## src/rtl/controlador_acesso_4faixas.sv

```systemverilog
// Bus access controller: one-hot select in, per-region wait states, ack/err out.
// Optional macro CS_CHECK_EN: when defined, multi-bit selects go to ERROR.
// Ports: clk, rst_n, req, we, addr, wdata, cs, mem_rdata in;
//        mem_cs, mem_we, mem_addr, mem_wdata, rdata, ack, err, busy out.
module controlador_acesso_4faixas #(
  parameter logic [3:0] WAIT0 = 4'd0,
  parameter logic [3:0] WAIT1 = 4'd1,
  parameter logic [3:0] WAIT2 = 4'd2,
  parameter logic [3:0] WAIT3 = 4'd3
) (
  input  logic        clk,
  input  logic        rst_n,
  input  logic        req,
  input  logic        we,
  input  logic [15:0] addr,
  input  logic [7:0]  wdata,
  input  logic [3:0]  cs,
  input  logic [31:0] mem_rdata,
  output logic [3:0]  mem_cs,
  output logic        mem_we,
  output logic [9:0]  mem_addr,
  output logic [7:0]  mem_wdata,
  output logic [7:0]  rdata,
  output logic        ack,
  output logic        err,
  output logic        busy
);

  typedef enum logic [1:0] {
    IDLE,
    ACCESS,
    DONE,
    ERROR
  } state_e;

  state_e      state_q;
  logic [3:0]  cnt_q;
  logic [3:0]  sel_q;
  logic        we_q;
  logic [3:0]  mem_cs_q;
  logic        mem_we_q;
  logic [9:0]  mem_addr_q;
  logic [7:0]  mem_wdata_q;
  logic [7:0]  rdata_q;
  logic        ack_q;
  logic        err_q;
  logic        busy_q;

  logic [3:0]  sel_d;
  logic        valid_d;
  logic [3:0]  wait_d;
  logic [7:0]  lane_d;

  // Upper address bits only matter to the decoder upstream.
  logic        unused_addr;
  assign unused_addr = ^addr[15:10];

  always_comb begin
    // Isolate the lowest set bit of the select.
    sel_d = cs & (~cs + 4'd1);
`ifdef CS_CHECK_EN
    valid_d = (cs != 4'd0) &&
              ((cs & (cs - 4'd1)) == 4'd0);
`else
    valid_d = (cs != 4'd0);
`endif
    wait_d = 4'd0;
    unique case (1'b1)
      sel_d[0]: wait_d = WAIT0;
      sel_d[1]: wait_d = WAIT1;
      sel_d[2]: wait_d = WAIT2;
      sel_d[3]: wait_d = WAIT3;
      default:  wait_d = 4'd0;
    endcase
  end

  always_comb begin
    lane_d = 8'h00;
    unique case (1'b1)
      sel_q[0]: lane_d = mem_rdata[7:0];
      sel_q[1]: lane_d = mem_rdata[15:8];
      sel_q[2]: lane_d = mem_rdata[23:16];
      sel_q[3]: lane_d = mem_rdata[31:24];
      default:  lane_d = 8'h00;
    endcase
  end

  always_ff @(posedge clk or negedge rst_n) begin
    if (!rst_n) begin
      state_q     <= IDLE;
      cnt_q       <= 4'd0;
      sel_q       <= 4'd0;
      we_q        <= 1'b0;
      mem_cs_q    <= 4'd0;
      mem_we_q    <= 1'b0;
      mem_addr_q  <= 10'd0;
      mem_wdata_q <= 8'd0;
      rdata_q     <= 8'd0;
      ack_q       <= 1'b0;
      err_q       <= 1'b0;
      busy_q      <= 1'b0;
    end else begin
      unique case (state_q)
        IDLE: begin
          if (req) begin
            sel_q  <= sel_d;
            we_q   <= we;
            busy_q <= 1'b1;
            if (valid_d) begin
              state_q     <= ACCESS;
              cnt_q       <= wait_d;
              mem_cs_q    <= sel_d;
              mem_we_q    <= we;
              mem_addr_q  <= addr[9:0];
              mem_wdata_q <= wdata;
            end else begin
              state_q <= ERROR;
            end
          end
        end
        ACCESS: begin
          if (cnt_q == 4'd0) begin
            state_q  <= DONE;
            mem_cs_q <= 4'd0;
            mem_we_q <= 1'b0;
            ack_q    <= 1'b1;
            if (!we_q) rdata_q <= lane_d;
          end else begin
            cnt_q <= cnt_q - 4'd1;
          end
        end
        // Registered ack/err are raised on exit so they appear
        // one cycle after the sampling edge.
        ERROR: begin
          state_q <= DONE;
          ack_q   <= 1'b1;
          err_q   <= 1'b1;
          rdata_q <= 8'hFF;
        end
        DONE: begin
          state_q <= IDLE;
          ack_q   <= 1'b0;
          err_q   <= 1'b0;
          busy_q  <= 1'b0;
        end
        default: state_q <= IDLE;
      endcase
    end
  end

  assign mem_cs    = mem_cs_q;
  assign mem_we    = mem_we_q;
  assign mem_addr  = mem_addr_q;
  assign mem_wdata = mem_wdata_q;
  assign rdata     = rdata_q;
  assign ack       = ack_q;
  assign err       = err_q;
  assign busy      = busy_q;

endmodule

```

## config.mk

```make
export PLATFORM = asap7
export DESIGN_NAME = controlador_acesso_4faixas
export DESIGN_NICKNAME = d
export VERILOG_FILES = /design/src/rtl/controlador_acesso_4faixas.sv
export SDC_FILE = /design/constraint.sdc
export NUM_CORES = 1
export LEC_CHECK = 0
export BUFFER_PORTS_ARGS = -buffer_cell BUFx2_ASAP7_75t_R
export CAP_MARGIN = 20
export CORE_MARGIN = 1.2
export CORE_UTILIZATION = 40
export CORNER = WC
export DETAILED_ROUTE_END_ITERATION = 8
export PLACE_DENSITY = 0.67
export SLEW_MARGIN = 20
export SYNTH_ARGS = -nofsm -noshare
export SYNTH_HDL_FRONTEND = slang
export SYNTH_SLANG_ARGS = --single-unit
```

## constraint.sdc

```tcl
# times in ps, capacitances in fF
create_clock -name clk -period 420 [get_ports clk]
set_clock_uncertainty 15 [all_clocks]
set_input_delay 63 -clock clk [delete_from_list [all_inputs] [get_ports clk]]
set_output_delay 63 -clock clk [all_outputs]
set_load 0.5 [all_outputs]
```

## Word-level counts from Yosys, hierarchy flattened

Index checks and enable logic that the tools add are counted.
Widths: inputs -> output; s select.

- Input bits: 64
- Word-level logic and storage cells: 66
- Output and inout port bits: 34
- Flip-flop bits (word level): 45

- Bitwise logic cells: 2
- Muxes and demuxes: 26
- Equality and inequality tests: 8
- Reduce and logical (&&, ||, !) cells: 16
- Add/sub/neg operators: 2

Operator list:

| kind | count |
|---|---|
| $pmux 8 s4 | 1 |
| $mux 4 | 6 |
| $mux 8 | 2 |
| $pmux 4 s2 | 2 |
| $pmux 8 s2 | 1 |
| $ne 2x2->1 const B | 5 |
| $pmux 2 s4 | 1 |
| $reduce_and 2->1 | 4 |
| $reduce_and 4->1 | 2 |
| $reduce_bool 2->1 | 4 |
| $mux 2 | 3 |
| $pmux 1 s2 | 3 |
| $pmux 2 s3 | 1 |
| $reduce_and 3->1 | 2 |
| $mux 1 | 5 |
| $add 4x1->4 const B | 1 |
| $and 4x4->4 | 1 |
| $eq 2x2->1 const B | 2 |
| $logic_not 4->1 | 1 |
| $not 4->4 | 1 |
| $reduce_bool 4->1 | 1 |
| $sub 4x1->4 const B | 1 |
| $pmux 1 s3 | 1 |
| $reduce_bool 3->1 | 1 |
| 2 further kinds | 2 |

## Depth between registers and ports, before layout

Gate-level depths: netlist (run 1).

- Depth in word-level cells: 7
- Depth in mapped cells: 7
- Depth with buffers taken out: 4

## Least setup slack after synthesis (run 1)

Ideal clock, no wire load.

- Path type: flip-flop to flip-flop
- Start: reg cnt_q[1]
- End: reg cnt_q[2]
- Buffers on the path: 1
- Data arrival time: 327.2 ps
- Cell stages (with the launch flop): 6
- Data required time: 371.7 ps
- Library setup time: 33.3 ps
- Slack: 44.5 ps
- Period minus slack after synthesis: 375.5 ps
- Path through: DFFASRHQNx1 -> AND4x2 -> OR3x1 -> AO32x1 -> AO32x1 -> BUFx2

- Cells in the longest elaborated chain, start to end: 3
- Elaborated cells on any way between the ends: 6
- Those cells by class: add/sub: 1; eq/ne: 1; mux: 2; reduce/logical: 2

RTL lines:

| what | line | text |
|---|---|---|
| start, declared | 37 | `logic [3:0] cnt_q;` |
| start signal, assigned | 111 | `cnt_q <= wait_d;` |
| start signal, assigned | 129 | `cnt_q <= cnt_q - 4'd1;` |
| $sub 4x1->4 or $logic_not 4->1 (tied branches) | 129, 122 |  |
| $mux 4 or $ne 2x2->1 (tied branches) | -- |  |
| $pmux 4 s2 or $reduce_and 4->1 (tied branches) | -- |  |

Several ways; a longest one is shown, not always the timed one. The select of a mux whose other input is x is not followed.
A chain may end at the register's enable or synchronous reset.

## Worst setup path after layout (run 1)

- Start: reg state_q[0]
- End: reg rdata_q[3], in the netlist rdata[3]

- Cells in the longest elaborated chain, start to end: 3
- Elaborated cells on any way between the ends: 7
- Those cells by class: eq/ne: 4; mux: 1; reduce/logical: 2

RTL lines:

| what | line | text |
|---|---|---|
| start, declared | 36 | `state_e state_q;` |
| start signal, assigned | 90 | `state_q <= IDLE;` |
| start signal, assigned | 110 | `state_q <= ACCESS;` |
| start signal, assigned | 117 | `state_q <= ERROR;` |
| $eq 2x1->1 or $eq 2x2->1 (tied branches) | 103 | `unique case (state_q)` |
| $ne 2x2->1 (no source line) or $reduce_bool 2->1 (tied branches) | -- |  |
| $reduce_and 3->1 (no source line) | -- |  |
| end signal, assigned | 127 | `if (!we_q) rdata_q <= lane_d;` |
| end, declared | 44 | `logic [7:0] rdata_q;` |

Several ways; a longest one is shown, not always the timed one.

==> impl_metrics.prom, run 1 <==
# TYPE chip_impl_metric gauge
chip_impl_metric{name="final_antenna_net_count",unit=""} 0
chip_impl_metric{name="power.internal",unit="mW"} 0.314
chip_impl_info{name="netlist_top_cells_count",value="48 x INVx1, 45 x DFFASRHQNx1, 23 x AO21x1, 20 x AND3x1, 11 x OA21x2"} 1
chip_impl_metric{name="timing.final.crit_share",unit=""} 0.920
chip_impl_metric{name="routedWlPerCell",unit="um"} 1.67
chip_impl_metric{name="worst_pin_slew",unit="ps"} 119
chip_impl_metric{name="grt_first_pass_wirelength",unit="um"} 1220
chip_impl_metric{name="postRouteWirelength",unit="um"} 764
chip_impl_metric{name="nets",unit=""} 455
chip_impl_metric{name="irDropWorstVdd",unit="V"} 0.00262
chip_impl_info{name="netlist_top_cells_area",value="DFFASRHQNx1 51%, INVx1 6.3%, AO21x1 6.0%"} 1
chip_impl_metric{name="p_switching",unit="mW"} 0.173
chip_impl_metric{name="total_power",unit="mW"} 0.487
chip_impl_metric{name="netlist_instances",unit=""} 228
chip_impl_info{name="clockRootBuffer",value="BUFx2"} 1
chip_impl_info{name="top_layer",value="M5"} 1
chip_impl_info{name="hold_class",value="primary input to register"} 1
chip_impl_metric{name="length_of_the_first_detailed_routing_pass_in_iterations",unit=""} 4
chip_impl_metric{name="maxClockFrequency",unit="GHz"} 2.59
chip_impl_info{name="dominantRegCellSynth",value="DFFASRHQNx1"} 1
chip_impl_metric{name="report.final.slew_viol_count",unit=""} 0
chip_impl_metric{name="syn-cell-area",unit="sq um"} 33.5
chip_impl_metric{name="synth_seq_area_share",unit=""} 0.510
chip_impl_metric{name="worst_skew_pair.late_latency",unit="ps"} 82
chip_impl_metric{name="cap_viol_max_count",unit=""} 0
chip_impl_metric{name="synthesis_warning_total",unit=""} 1
chip_impl_metric{name="pwr-share-clk",unit=""} 0.097
chip_impl_metric{name="finalHoldViolations",unit=""} 0
chip_impl_metric{name="initial_core_util",unit=""} 0.414
chip_impl_metric{name="global_route.usage.total",unit=""} 0.0692
chip_impl_metric{name="fp.dieArea",unit="sq um"} 133
chip_impl_metric{name="detailedPlacementHpwl",unit="um"} 577
chip_impl_metric{name="num_antenna_cells",unit=""} 0
chip_impl_metric{name="route.m4.wl",unit="um"} 56
chip_impl_metric{name="p_comb_frac",unit=""} 0.532
chip_impl_metric{name="clock_tree.buffer_depth",unit=""} 2
chip_impl_metric{name="layout-drive-gt1-share",unit=""} 0.389
chip_impl_metric{name="max-slew-margin-rel",unit=""} 0.628
chip_impl_metric{name="postCtsSetupRepairBufs",unit=""} 0
chip_impl_metric{name="grt_pass1_vias",unit=""} 2668
chip_impl_metric{name="port_buffers",unit=""} 91
chip_impl_info{name="r2r_start",value="state_q[0]"} 1
chip_impl_info{name="hold_path.startpoint",value="cs[2]"} 1
chip_impl_metric{name="die_width",unit="um"} 11.5
chip_impl_metric{name="clkSinkCount",unit=""} 45
chip_impl_metric{name="pwr-share-seq",unit=""} 0.371
chip_impl_metric{name="num_vias",unit=""} 2780
chip_impl_metric{name="routabilityCongestion",unit=""} 0.550
chip_impl_metric{name="register_to_register_path_depth",unit=""} 5
chip_impl_metric{name="power_density",unit="nW/um^2"} 10600
chip_impl_metric{name="power.static_leakage",unit="nW"} 408
chip_impl_metric{name="asyncSetResetFlopFracSynth",unit=""} 1.00
chip_impl_info{name="status",value="finished clean"} 1
chip_impl_metric{name="die-height",unit="um"} 11.5
chip_impl_metric{name="worst-path-max-fanout",unit=""} 9
chip_impl_metric{name="global_route.overflow_total",unit=""} 0
chip_impl_info{name="tritoncts",value="built"} 1
chip_impl_metric{name="htree_levels",unit=""} 2
chip_impl_metric{name="pin_count_of_the_biggest_net_entering_global_routing",unit=""} 29
chip_impl_metric{name="fin_tns_setup",unit="ps"} 0
chip_impl_metric{name="std_cell_rows",unit=""} 33
chip_impl_metric{name="unique_cell_type_count_in_the_yosys_netlist",unit=""} 31
chip_impl_metric{name="post-route-util",unit=""} 0.567
chip_impl_info{name="synthDominantAreaCellType",value="DFFASRHQNx1"} 1
chip_impl_metric{name="ys_ff_latch",unit=""} 45
chip_impl_metric{name="critPathArrivalTime",unit="ps"} 425
chip_impl_metric{name="post_place_worst_slack",unit="ps"} 18.3
chip_impl_metric{name="critPathRequiredTime",unit="ps"} 459
chip_impl_metric{name="switching_share",unit=""} 0.355
chip_impl_metric{name="vias_per_cell",unit=""} 6.08
chip_impl_metric{name="m3RoutedLength",unit="um"} 342
chip_impl_metric{name="m2_length",unit="um"} 279
chip_impl_metric{name="detailedRoute.firstIterationViolations",unit=""} 68
chip_impl_metric{name="final.setup.worst_slack",unit="ps"} 33.7
chip_impl_metric{name="clk_pin_slew",unit="ps"} 62
chip_impl_metric{name="cts-buffers-inserted",unit=""} 5
chip_impl_metric{name="ff2ff_setup_slack",unit="ps"} 34
chip_impl_metric{name="post-route-drc-count",unit=""} 0
chip_impl_info{name="yosys.cell_count.top_type",value="INVx1"} 1
chip_impl_metric{name="min_delay_path_depth",unit=""} 4
chip_impl_info{name="setup.worst_path.end_class",value="register"} 1
chip_impl_info{name="setup.worst_path.class",value="register to register"} 1
chip_impl_metric{name="min_period",unit="ps"} 386
chip_impl_metric{name="syn-mean-instance-area",unit="sq um"} 0.147
chip_impl_info{name="timing.critical_path.from_type",value="register"} 1
chip_impl_metric{name="core_area",unit="sq um"} 80.8
chip_impl_metric{name="timing.final.setup_violations",unit=""} 0
chip_impl_metric{name="io-pin-count",unit=""} 98
chip_impl_metric{name="synth_largest_type_area_fraction",unit=""} 0.510
chip_impl_metric{name="layout_area_overhead",unit="%"} 36.8
chip_impl_info{name="rsz0062_at_grt",value="no"} 1
chip_impl_info{name="holdPathEnd",value="sel_q[2]"} 1
chip_impl_info{name="crit-reg2reg-capture",value="rdata[3]"} 1
[placed cells by master (no fill, tap or decap), types with 2 or more instances in the layout]
| cell | Yosys | layout |
|---|---|---|
| OA21x2 | 11 | 11 |
| INVx1 | 48 | 48 |
| AO21x1 | 23 | 23 |
| OR3x1 | 6 | 6 |
| OR4x1 | 10 | 10 |
| OAI21x1 | 5 | 5 |
| AO32x1 | 5 | 5 |
| BUFx3 | 3 | 2 |
| AND3x1 | 20 | 20 |
| AO221x1 | 9 | 9 |
| BUFx2 | 4 | 126 |
| AO22x1 | 9 | 9 |
| AOI21x1 | 4 | 4 |
| NAND2x1 | 4 | 4 |
| TIEHIx1 | 1 | 45 |
| DFFASRHQNx1 | 45 | 45 |
| NOR2x1 | 4 | 4 |
[worst max path at each step]
stage,start,endpoint,cells after the start
6_report,state_q[0],rdata[3],5
5_1_grt,state_q[0],rdata[3],5
4_1_cts,state_q[1],rdata[4],5
3_5_place_dp,state_q[1],rdata[4],5
3_3_place_gp,state_q[1],rdata[4],5
2_1_floorplan,cnt_q[1],cnt_q[2],5
[worst max-delay path, cell delays in order (launching register included)]
cell,delay [ps]
DFFASRHQNx1,107
BUFx2,57
INVx1,35
OAI21x1,54
NOR2x2,47
OA21x2,43
[power groups by stage]
stage	Clock (mW)	Combinational, mW	Sequential (mW)
floorplan	0	0.192	0.184
global placement	0	0.253	0.184
detailed placement	0	0.254	0.184
CTS	0.0484	0.257	0.181
global route	0.0514	0.276	0.184
finish	0.0471	0.259	0.181
[through the flow]
stage / instances / hold WS, ps / instance area (sq um)
after floorplan: 272 / 19.8 / 35.4
after global placement: 427 / 66.5 / 43.4
after detailed placement: 427 / 67.3 / 43.4
after CTS: 450 / 0.355 / 45.2
after global routing: 457 / 4.63 / 45.8
final: 457 / 10.2 / 45.8
[repair_timing]
item	CTS	global route
setup endpoints to repair	0	5
gates resized for setup	0	1
endpoints found under the hold margin	33	7
hold buffers	16	7
[kinds of logic after synthesis]
family,share of synthesized area
and+or+nand+nor,0.152
other,0.00131
AOI/OAI and AO/OA,0.231
buffers and inverters,0.106
DFF,0.510
[flip-flops by register name (all words and copies together), names as in the netlist]
| register | cells |
|---|---|
| mem_wdata | 8 |
| ack | 1 |
| mem_cs | 4 |
| mem_we | 1 |
| mem_addr | 10 |
| we_q | 1 |
| rdata | 8 |
| busy | 1 |
| err | 1 |
| cnt_q | 4 |
| sel_q | 4 |
| state_q | 2 |
[per-layer routing]
metal,global-route usage,vias up
M7,0,-
M6,0,0
M5,0.0491,0
M4,0.0154,78
M3,0.124,171
M2,0.155,1471
M1,-,1060
[layout make-up]
cell class / count / area (sq um)
Inverter: 49 / 2.16
Timing Repair Buffer: 124 / 9.11
Multi-Input combinational cell: 121 / 12.9
Sequential cell: 45 / 17.1
Clock buffer: 6 / 0.539
Tie cell: 45 / 1.97
Clock inverter: 1 / 0.0875
Tap cell: 66 / 1.92
Fill cell: 488 / 35.0
Power figures use the tool's default switching activity.
==> run 2: changes to the inputs <==
clock period = 421 ps   (was 420 ps; I/O delays follow)
==> run 2 against run 1 <==
Compared with the run above:
- clock-buffer cell count up 1
- global-route usage up 0.17 points
- routed wire length up 1.7%
- highest routed layer unchanged
==> impl_metrics.prom, run 2 (same netlist as run 1, synthesis figures left out) <==
# TYPE chip_impl_metric gauge
chip_impl_info{name="status",value="finished clean"} 1
chip_impl_metric{name="final_antenna_net_count",unit=""} 0
chip_impl_metric{name="core_area",unit="sq um"} 80.8
chip_impl_info{name="rsz0062_at_grt",value="no"} 1
chip_impl_metric{name="maxClockFrequency",unit="GHz"} 2.49
chip_impl_metric{name="length_of_the_first_detailed_routing_pass_in_iterations",unit=""} 2
chip_impl_metric{name="max-slew-margin-rel",unit=""} 0.607
chip_impl_metric{name="p_switching",unit="mW"} 0.173
chip_impl_metric{name="layout_area_overhead",unit="%"} 36.9
chip_impl_metric{name="critPathRequiredTime",unit="ps"} 462
chip_impl_metric{name="power.static_leakage",unit="nW"} 406
chip_impl_metric{name="worst_skew_pair.late_latency",unit="ps"} 83
chip_impl_metric{name="grt_first_pass_wirelength",unit="um"} 1250
chip_impl_metric{name="worst-path-max-fanout",unit=""} 16
chip_impl_metric{name="pin_count_of_the_biggest_net_entering_global_routing",unit=""} 25
chip_impl_metric{name="pwr-share-seq",unit=""} 0.374
chip_impl_metric{name="routabilityCongestion",unit=""} 0.547
chip_impl_metric{name="port_buffers",unit=""} 91
chip_impl_metric{name="detailedPlacementHpwl",unit="um"} 585
chip_impl_info{name="commonest_non_fill_non_tap_cell_in_the_layout",value="BUFx2"} 1
chip_impl_info{name="timing.critical_path.from_type",value="register"} 1
chip_impl_metric{name="std_cell_rows",unit=""} 33
chip_impl_metric{name="io-pin-count",unit=""} 98
chip_impl_metric{name="fp.dieArea",unit="sq um"} 133
chip_impl_metric{name="die_width",unit="um"} 11.5
chip_impl_metric{name="largest_register_ff_count",unit=""} 10
chip_impl_metric{name="filler_cell_count_in_the_final_layout",unit=""} 502
chip_impl_metric{name="finalHoldViolations",unit=""} 0
chip_impl_metric{name="cts-buffers-inserted",unit=""} 5
chip_impl_metric{name="critPathArrivalTime",unit="ps"} 442
chip_impl_metric{name="vias_per_cell",unit=""} 6.14
chip_impl_info{name="worst_path_dominant_cell_family",value="simple AND/OR/NAND/NOR gates"} 1
chip_impl_metric{name="post-route-util",unit=""} 0.567
chip_impl_metric{name="cap_viol_max_count",unit=""} 0
chip_impl_metric{name="routedWlPerCell",unit="um"} 1.69
chip_impl_metric{name="timing.final.crit_share",unit=""} 0.953
chip_impl_info{name="hold_class",value="primary input to register"} 1
chip_impl_metric{name="initial_core_util",unit=""} 0.414
chip_impl_metric{name="power_density",unit="nW/um^2"} 10600
chip_impl_metric{name="clock_tree.buffer_depth",unit=""} 2
chip_impl_info{name="layout.cells.most_common_list",value="130 x BUFx2, 48 x INVx1, 45 x DFFASRHQNx1, 45 x TIEHIx1, 23 x AO21x1"} 1
chip_impl_metric{name="fin_tns_setup",unit="ps"} 0
chip_impl_metric{name="pwr-share-clk",unit=""} 0.092
chip_impl_info{name="clockRootBuffer",value="BUFx2"} 1
chip_impl_metric{name="area.sequential",unit="sq um"} 17.1
chip_impl_metric{name="num_antenna_cells",unit=""} 0
chip_impl_metric{name="min_period",unit="ps"} 401
chip_impl_metric{name="layout-drive-gt1-share",unit=""} 0.392
chip_impl_metric{name="multi_input_area",unit="sq um"} 12.9
chip_impl_metric{name="grt_pass1_vias",unit=""} 2788
chip_impl_metric{name="htree_levels",unit=""} 2
chip_impl_metric{name="nets",unit=""} 456
chip_impl_metric{name="p_comb_frac",unit=""} 0.534
chip_impl_metric{name="clkSinkCount",unit=""} 45
chip_impl_metric{name="report.final.slew_viol_count",unit=""} 0
chip_impl_metric{name="global_route.overflow_total",unit=""} 0
chip_impl_metric{name="clk_pin_slew",unit="ps"} 62
chip_impl_metric{name="postRouteWirelength",unit="um"} 777
chip_impl_metric{name="post-route-drc-count",unit=""} 0
chip_impl_metric{name="irDropWorstVdd",unit="V"} 0.00264
chip_impl_metric{name="path_buf_inv",unit=""} 1
chip_impl_info{name="setup.worst_path.class",value="register to register"} 1
chip_impl_info{name="worstPathCellList",value="AND3x4, NAND2x2, BUFx3, OA21x2"} 1
chip_impl_metric{name="power.internal",unit="mW"} 0.310
chip_impl_info{name="setup.worst_path.end_class",value="register"} 1
chip_impl_metric{name="post_place_worst_slack",unit="ps"} 19.9
chip_impl_metric{name="global_route.usage.total",unit=""} 0.0709
chip_impl_metric{name="switching_share",unit=""} 0.358
chip_impl_metric{name="timing.final.setup_violations",unit=""} 0
chip_impl_metric{name="final.setup.worst_slack",unit="ps"} 20.0
chip_impl_metric{name="detailedRoute.firstIterationViolations",unit=""} 59
chip_impl_info{name="tritoncts",value="built"} 1
chip_impl_info{name="cp_slowest_cell",value="DFFASRHQNx1"} 1
chip_impl_metric{name="cp_max_stage_delay",unit="ps"} 121
chip_impl_metric{name="die-height",unit="um"} 11.5
chip_impl_metric{name="num_vias",unit=""} 2816
chip_impl_metric{name="worst_pin_slew",unit="ps"} 126
==> run 2: changes by cell type in the layout (fill, tap and decap cells not counted) <==
cell,change
BUFx2,+4
BUFx3,-1
BUFx8,-1
==> run 2: worst min-delay path, cell delays in order <==
cell and delay [ps]:
BUFx2 26, AND3x1 26, INVx1 14, OAI21x1 11
==> run 2: metal layers <==
| layer | vias up | wire [um] | track usage |
|---|---|---|---|
| M1 | 1063 | - | - |
| M2 | 1498 | 282 | 0.157 |
| M3 | 181 | 352 | 0.131 |
| M4 | 74 | 61 | 0.0166 |
| M5 | 0 | 80 | 0.0464 |
| M6 | 0 | 0 | 0 |
| M7 | - | 0 | 0 |
==> run 2: final cells by class <==
cell class                 instances  share of cell area
clock buffer                       7              0.0111
clock inverter                     1             0.00191
inverter                          49              0.0471
multi-input combinational        121               0.283
sequential                        45               0.372
tap                               66              0.0420
tie                               45              0.0430
timing repair buffer             125               0.200
==> run 2: repair_timing <==
action	in CTS	in global routing
hold endpoints to repair	44	0
hold buffers	24	0
setup buffers	0	0
endpoints found under the setup margin	0	8
resized for setup	0	1
==> run 2: worst paths after layout <==
| check | start | to | slack, ps | cells after the start |
|---|---|---|---|---|
| max | state_q[0] | mem_wdata[5] | 20 | 4 |
| min | cs[2] | sel_q[2] | 8 | 4 |
| max reg2reg | state_q[0] | mem_wdata[5] | 20 | 4 |
| min reg2reg | sel_q[2] | sel_q[2] | 65 | 1 |
| max in group asynchronous | rst_n | state_q[0] | 252 | 4 |
| min in group asynchronous | rst_n | cnt_q[0] | 12 | 3 |
==> run 2: stage by stage <==
step / instance area (sq um) / std cells / power [mW] / hold WS, ps
floorplan: 35.4 / 272 / 0.375 / 19.9
global placement: 43.3 / 427 / 0.435 / 66.2
detailed placement: 43.3 / 427 / 0.437 / 66.8
CTS: 45.7 / 459 / 0.484 / 7.04
global route: 45.8 / 459 / 0.506 / 5.28
finish: 45.8 / 459 / 0.484 / 8.22
==> run 2: power groups by stage <==
stage	logic (mW)	registers, mW	clock network [mW]
after floorplan	0.192	0.183	0
after global placement	0.251	0.184	0
after detailed placement	0.253	0.184	0
after CTS	0.257	0.181	0.0459
after global routing	0.274	0.184	0.0481
final	0.258	0.181	0.0446
==> run 3: changes to the inputs <==
SETUP_SLACK_MARGIN = 30.0   (was unset)
==> run 3 against run 2 <==
Compared with the run above:
- power increased by 2.4%
- core utilization up 0.97 points
- clock power barely moved
- clock-buffer cell count did not move
- die area unchanged
- sequential power about the same
- first-iteration DRC count up 24%
- combinational power rose by 4%
- non-clock buffer count increased by 4
- sequential share of layout area fell by 0.63 points
- sequential cell count stayed put
- critical path type unchanged
- critical endpoint is now rdata[4]
- largest cell class unchanged
- largest power group unchanged
==> impl_metrics.prom, run 3 (same netlist as run 1, synthesis figures left out) <==
# TYPE chip_impl_metric gauge
chip_impl_metric{name="clkSinkCount",unit=""} 45
chip_impl_metric{name="htree_levels",unit=""} 2
chip_impl_metric{name="cap_viol_max_count",unit=""} 0
chip_impl_metric{name="die-height",unit="um"} 11.5
chip_impl_metric{name="routedWlPerCell",unit="um"} 1.71
chip_impl_metric{name="port_buffers",unit=""} 91
chip_impl_metric{name="detailedPlacementHpwl",unit="um"} 585
chip_impl_metric{name="num_antenna_cells",unit=""} 0
chip_impl_metric{name="maxClockFrequency",unit="GHz"} 2.60
chip_impl_metric{name="m3RoutedLength",unit="um"} 364
chip_impl_info{name="status",value="finished clean"} 1
chip_impl_metric{name="grt_first_pass_wirelength",unit="um"} 1250
chip_impl_metric{name="worst_skew_pair.late_latency",unit="ps"} 82
chip_impl_info{name="top_layer",value="M5"} 1
chip_impl_metric{name="power.static_leakage",unit="nW"} 417
chip_impl_metric{name="irDropWorstVdd",unit="V"} 0.00266
chip_impl_info{name="commonest_non_fill_non_tap_cell_in_the_layout",value="BUFx2"} 1
chip_impl_metric{name="ff2ff_setup_slack",unit="ps"} 37
chip_impl_metric{name="num_vias",unit=""} 2813
chip_impl_info{name="layout.cells.most_common_list",value="132 x BUFx2, 48 x INVx1, 45 x DFFASRHQNx1, 45 x TIEHIx1, 23 x AO21x1"} 1
chip_impl_metric{name="vias_per_cell",unit=""} 6.04
chip_impl_metric{name="post-route-drc-count",unit=""} 0
chip_impl_info{name="hold_path.startpoint",value="cs[2]"} 1
chip_impl_metric{name="global_route.usage.total",unit=""} 0.0709
chip_impl_metric{name="postRouteWirelength",unit="um"} 795
chip_impl_metric{name="worst-path-max-fanout",unit=""} 9
chip_impl_metric{name="length_of_the_first_detailed_routing_pass_in_iterations",unit=""} 3
chip_impl_metric{name="post_place_worst_slack",unit="ps"} 19.9
chip_impl_info{name="tritoncts",value="built"} 1
chip_impl_metric{name="pin_count_of_the_biggest_net_entering_global_routing",unit=""} 25
chip_impl_metric{name="final_cells",unit=""} 466
chip_impl_metric{name="cts-buffers-inserted",unit=""} 5
chip_impl_metric{name="final.setup.worst_slack",unit="ps"} 36.7
chip_impl_metric{name="die_width",unit="um"} 11.5
chip_impl_metric{name="m2_length",unit="um"} 286
chip_impl_metric{name="routabilityCongestion",unit=""} 0.547
chip_impl_metric{name="io-pin-count",unit=""} 98
chip_impl_metric{name="fin_tns_setup",unit="ps"} 0
chip_impl_info{name="crit-reg2reg-capture",value="rdata[4]"} 1
chip_impl_metric{name="nets",unit=""} 463
chip_impl_metric{name="worst_pin_slew",unit="ps"} 112
chip_impl_metric{name="register_to_register_path_depth",unit=""} 5
chip_impl_info{name="setup.worst_path.end_class",value="register"} 1
chip_impl_metric{name="std_cell_rows",unit=""} 33
chip_impl_metric{name="layout_area_overhead",unit="%"} 39.2
chip_impl_metric{name="min_delay_path_depth",unit=""} 4
chip_impl_metric{name="min_period",unit="ps"} 384
chip_impl_metric{name="largest_register_ff_count",unit=""} 10
chip_impl_info{name="hold_class",value="primary input to register"} 1
chip_impl_metric{name="max-slew-margin-rel",unit=""} 0.649
chip_impl_metric{name="timing.final.setup_violations",unit=""} 0
chip_impl_metric{name="initial_core_util",unit=""} 0.414
chip_impl_info{name="setup.worst_path.class",value="register to register"} 1
chip_impl_metric{name="final_antenna_net_count",unit=""} 0
chip_impl_metric{name="post-place-cells",unit=""} 427
chip_impl_metric{name="core_area",unit="sq um"} 80.8
chip_impl_metric{name="layout-drive-gt1-share",unit=""} 0.398
chip_impl_metric{name="timing.final.crit_share",unit=""} 0.913
chip_impl_metric{name="grt_pass1_vias",unit=""} 2792
chip_impl_metric{name="clock_tree.buffer_depth",unit=""} 2
chip_impl_metric{name="power_density",unit="nW/um^2"} 10600
chip_impl_metric{name="clk_pin_slew",unit="ps"} 60
chip_impl_metric{name="critPathRequiredTime",unit="ps"} 487
chip_impl_metric{name="finalHoldViolations",unit=""} 0
chip_impl_info{name="rsz0062_at_grt",value="no"} 1
chip_impl_metric{name="detailedRoute.firstIterationViolations",unit=""} 73
chip_impl_info{name="r2r_start",value="state_q[0]"} 1
chip_impl_info{name="timing.critical_path.from_type",value="register"} 1
chip_impl_info{name="clockRootBuffer",value="BUFx2"} 1
chip_impl_metric{name="route.m4.wl",unit="um"} 63
chip_impl_info{name="holdPathEnd",value="sel_q[2]"} 1
chip_impl_metric{name="critPathArrivalTime",unit="ps"} 450
chip_impl_metric{name="report.final.slew_viol_count",unit=""} 0
chip_impl_metric{name="fp.dieArea",unit="sq um"} 133
chip_impl_metric{name="global_route.overflow_total",unit=""} 0
run 3: per-layer routing:
layer,up-vias,GRT usage
M1,1083,-
M2,1470,0.156
M3,186,0.132
M4,74,0.0166
M5,0,0.0464
M6,0,0
M7,-,0
run 3: worst max-delay path, stage by stage (launching register included):
cell and delay (ps):
DFFASRHQNx1 115, BUFx2 68, NOR2x2 43, AO221x1 54
OR4x1 58, OA21x2 29
run 3: area by class of cell:
| type | count | area, sq um |
|---|---|---|
| clock buffer | 7 | 0.510 |
| clock inverter | 1 | 0.0875 |
| fill | 496 | 34.2 |
| inverter | 49 | 2.17 |
| multi-input combinational | 124 | 13.4 |
| sequential | 45 | 17.1 |
| tap | 66 | 1.92 |
| tie | 45 | 1.97 |
| timing repair buffer | 129 | 9.52 |
run 3: stage by stage:
stage                     instance area, sq um  hold slack (ps)  utilization  power, mW
after global routing                      46.6             5.28        0.577      0.518
final                                     46.6             9.49        0.577      0.495
after detailed placement                  43.3             66.8        0.536      0.437
after floorplan                           35.4             19.9            -      0.375
after CTS                                 45.9             7.04        0.567      0.487
after global placement                    43.3             66.2        0.536      0.435
run 3: worst max path at each step:
stage                    start            to  slack [ps]  cells after the start
floorplan             cnt_q[1]      cnt_q[2]          46                      5
global placement    state_q[1]      rdata[6]          23                      5
detailed placement  state_q[1]      rdata[6]          20                      5
CTS                 state_q[0]  mem_wdata[5]          31                      4
global route        state_q[0]      rdata[6]          30                      5
finish              state_q[0]      rdata[4]          37                      5
run 3: repair_timing:
item / CTS / global route
resized for setup: 2 / 4
hold buffers: 24 / 0
pin swaps: 0 / 4
endpoints found under the hold margin: 44 / 0
setup buffers: 0 / 4
cloned: 0 / 3
endpoints found under the setup margin: 25 / 26
run 3: power by group:
group          switching, mW  total, mW  leakage [nW]  internal [mW]
Combinational          0.131      0.269           305          0.138
Sequential            0.0188      0.182           104          0.163
Clock                 0.0302     0.0443          8.01         0.0141
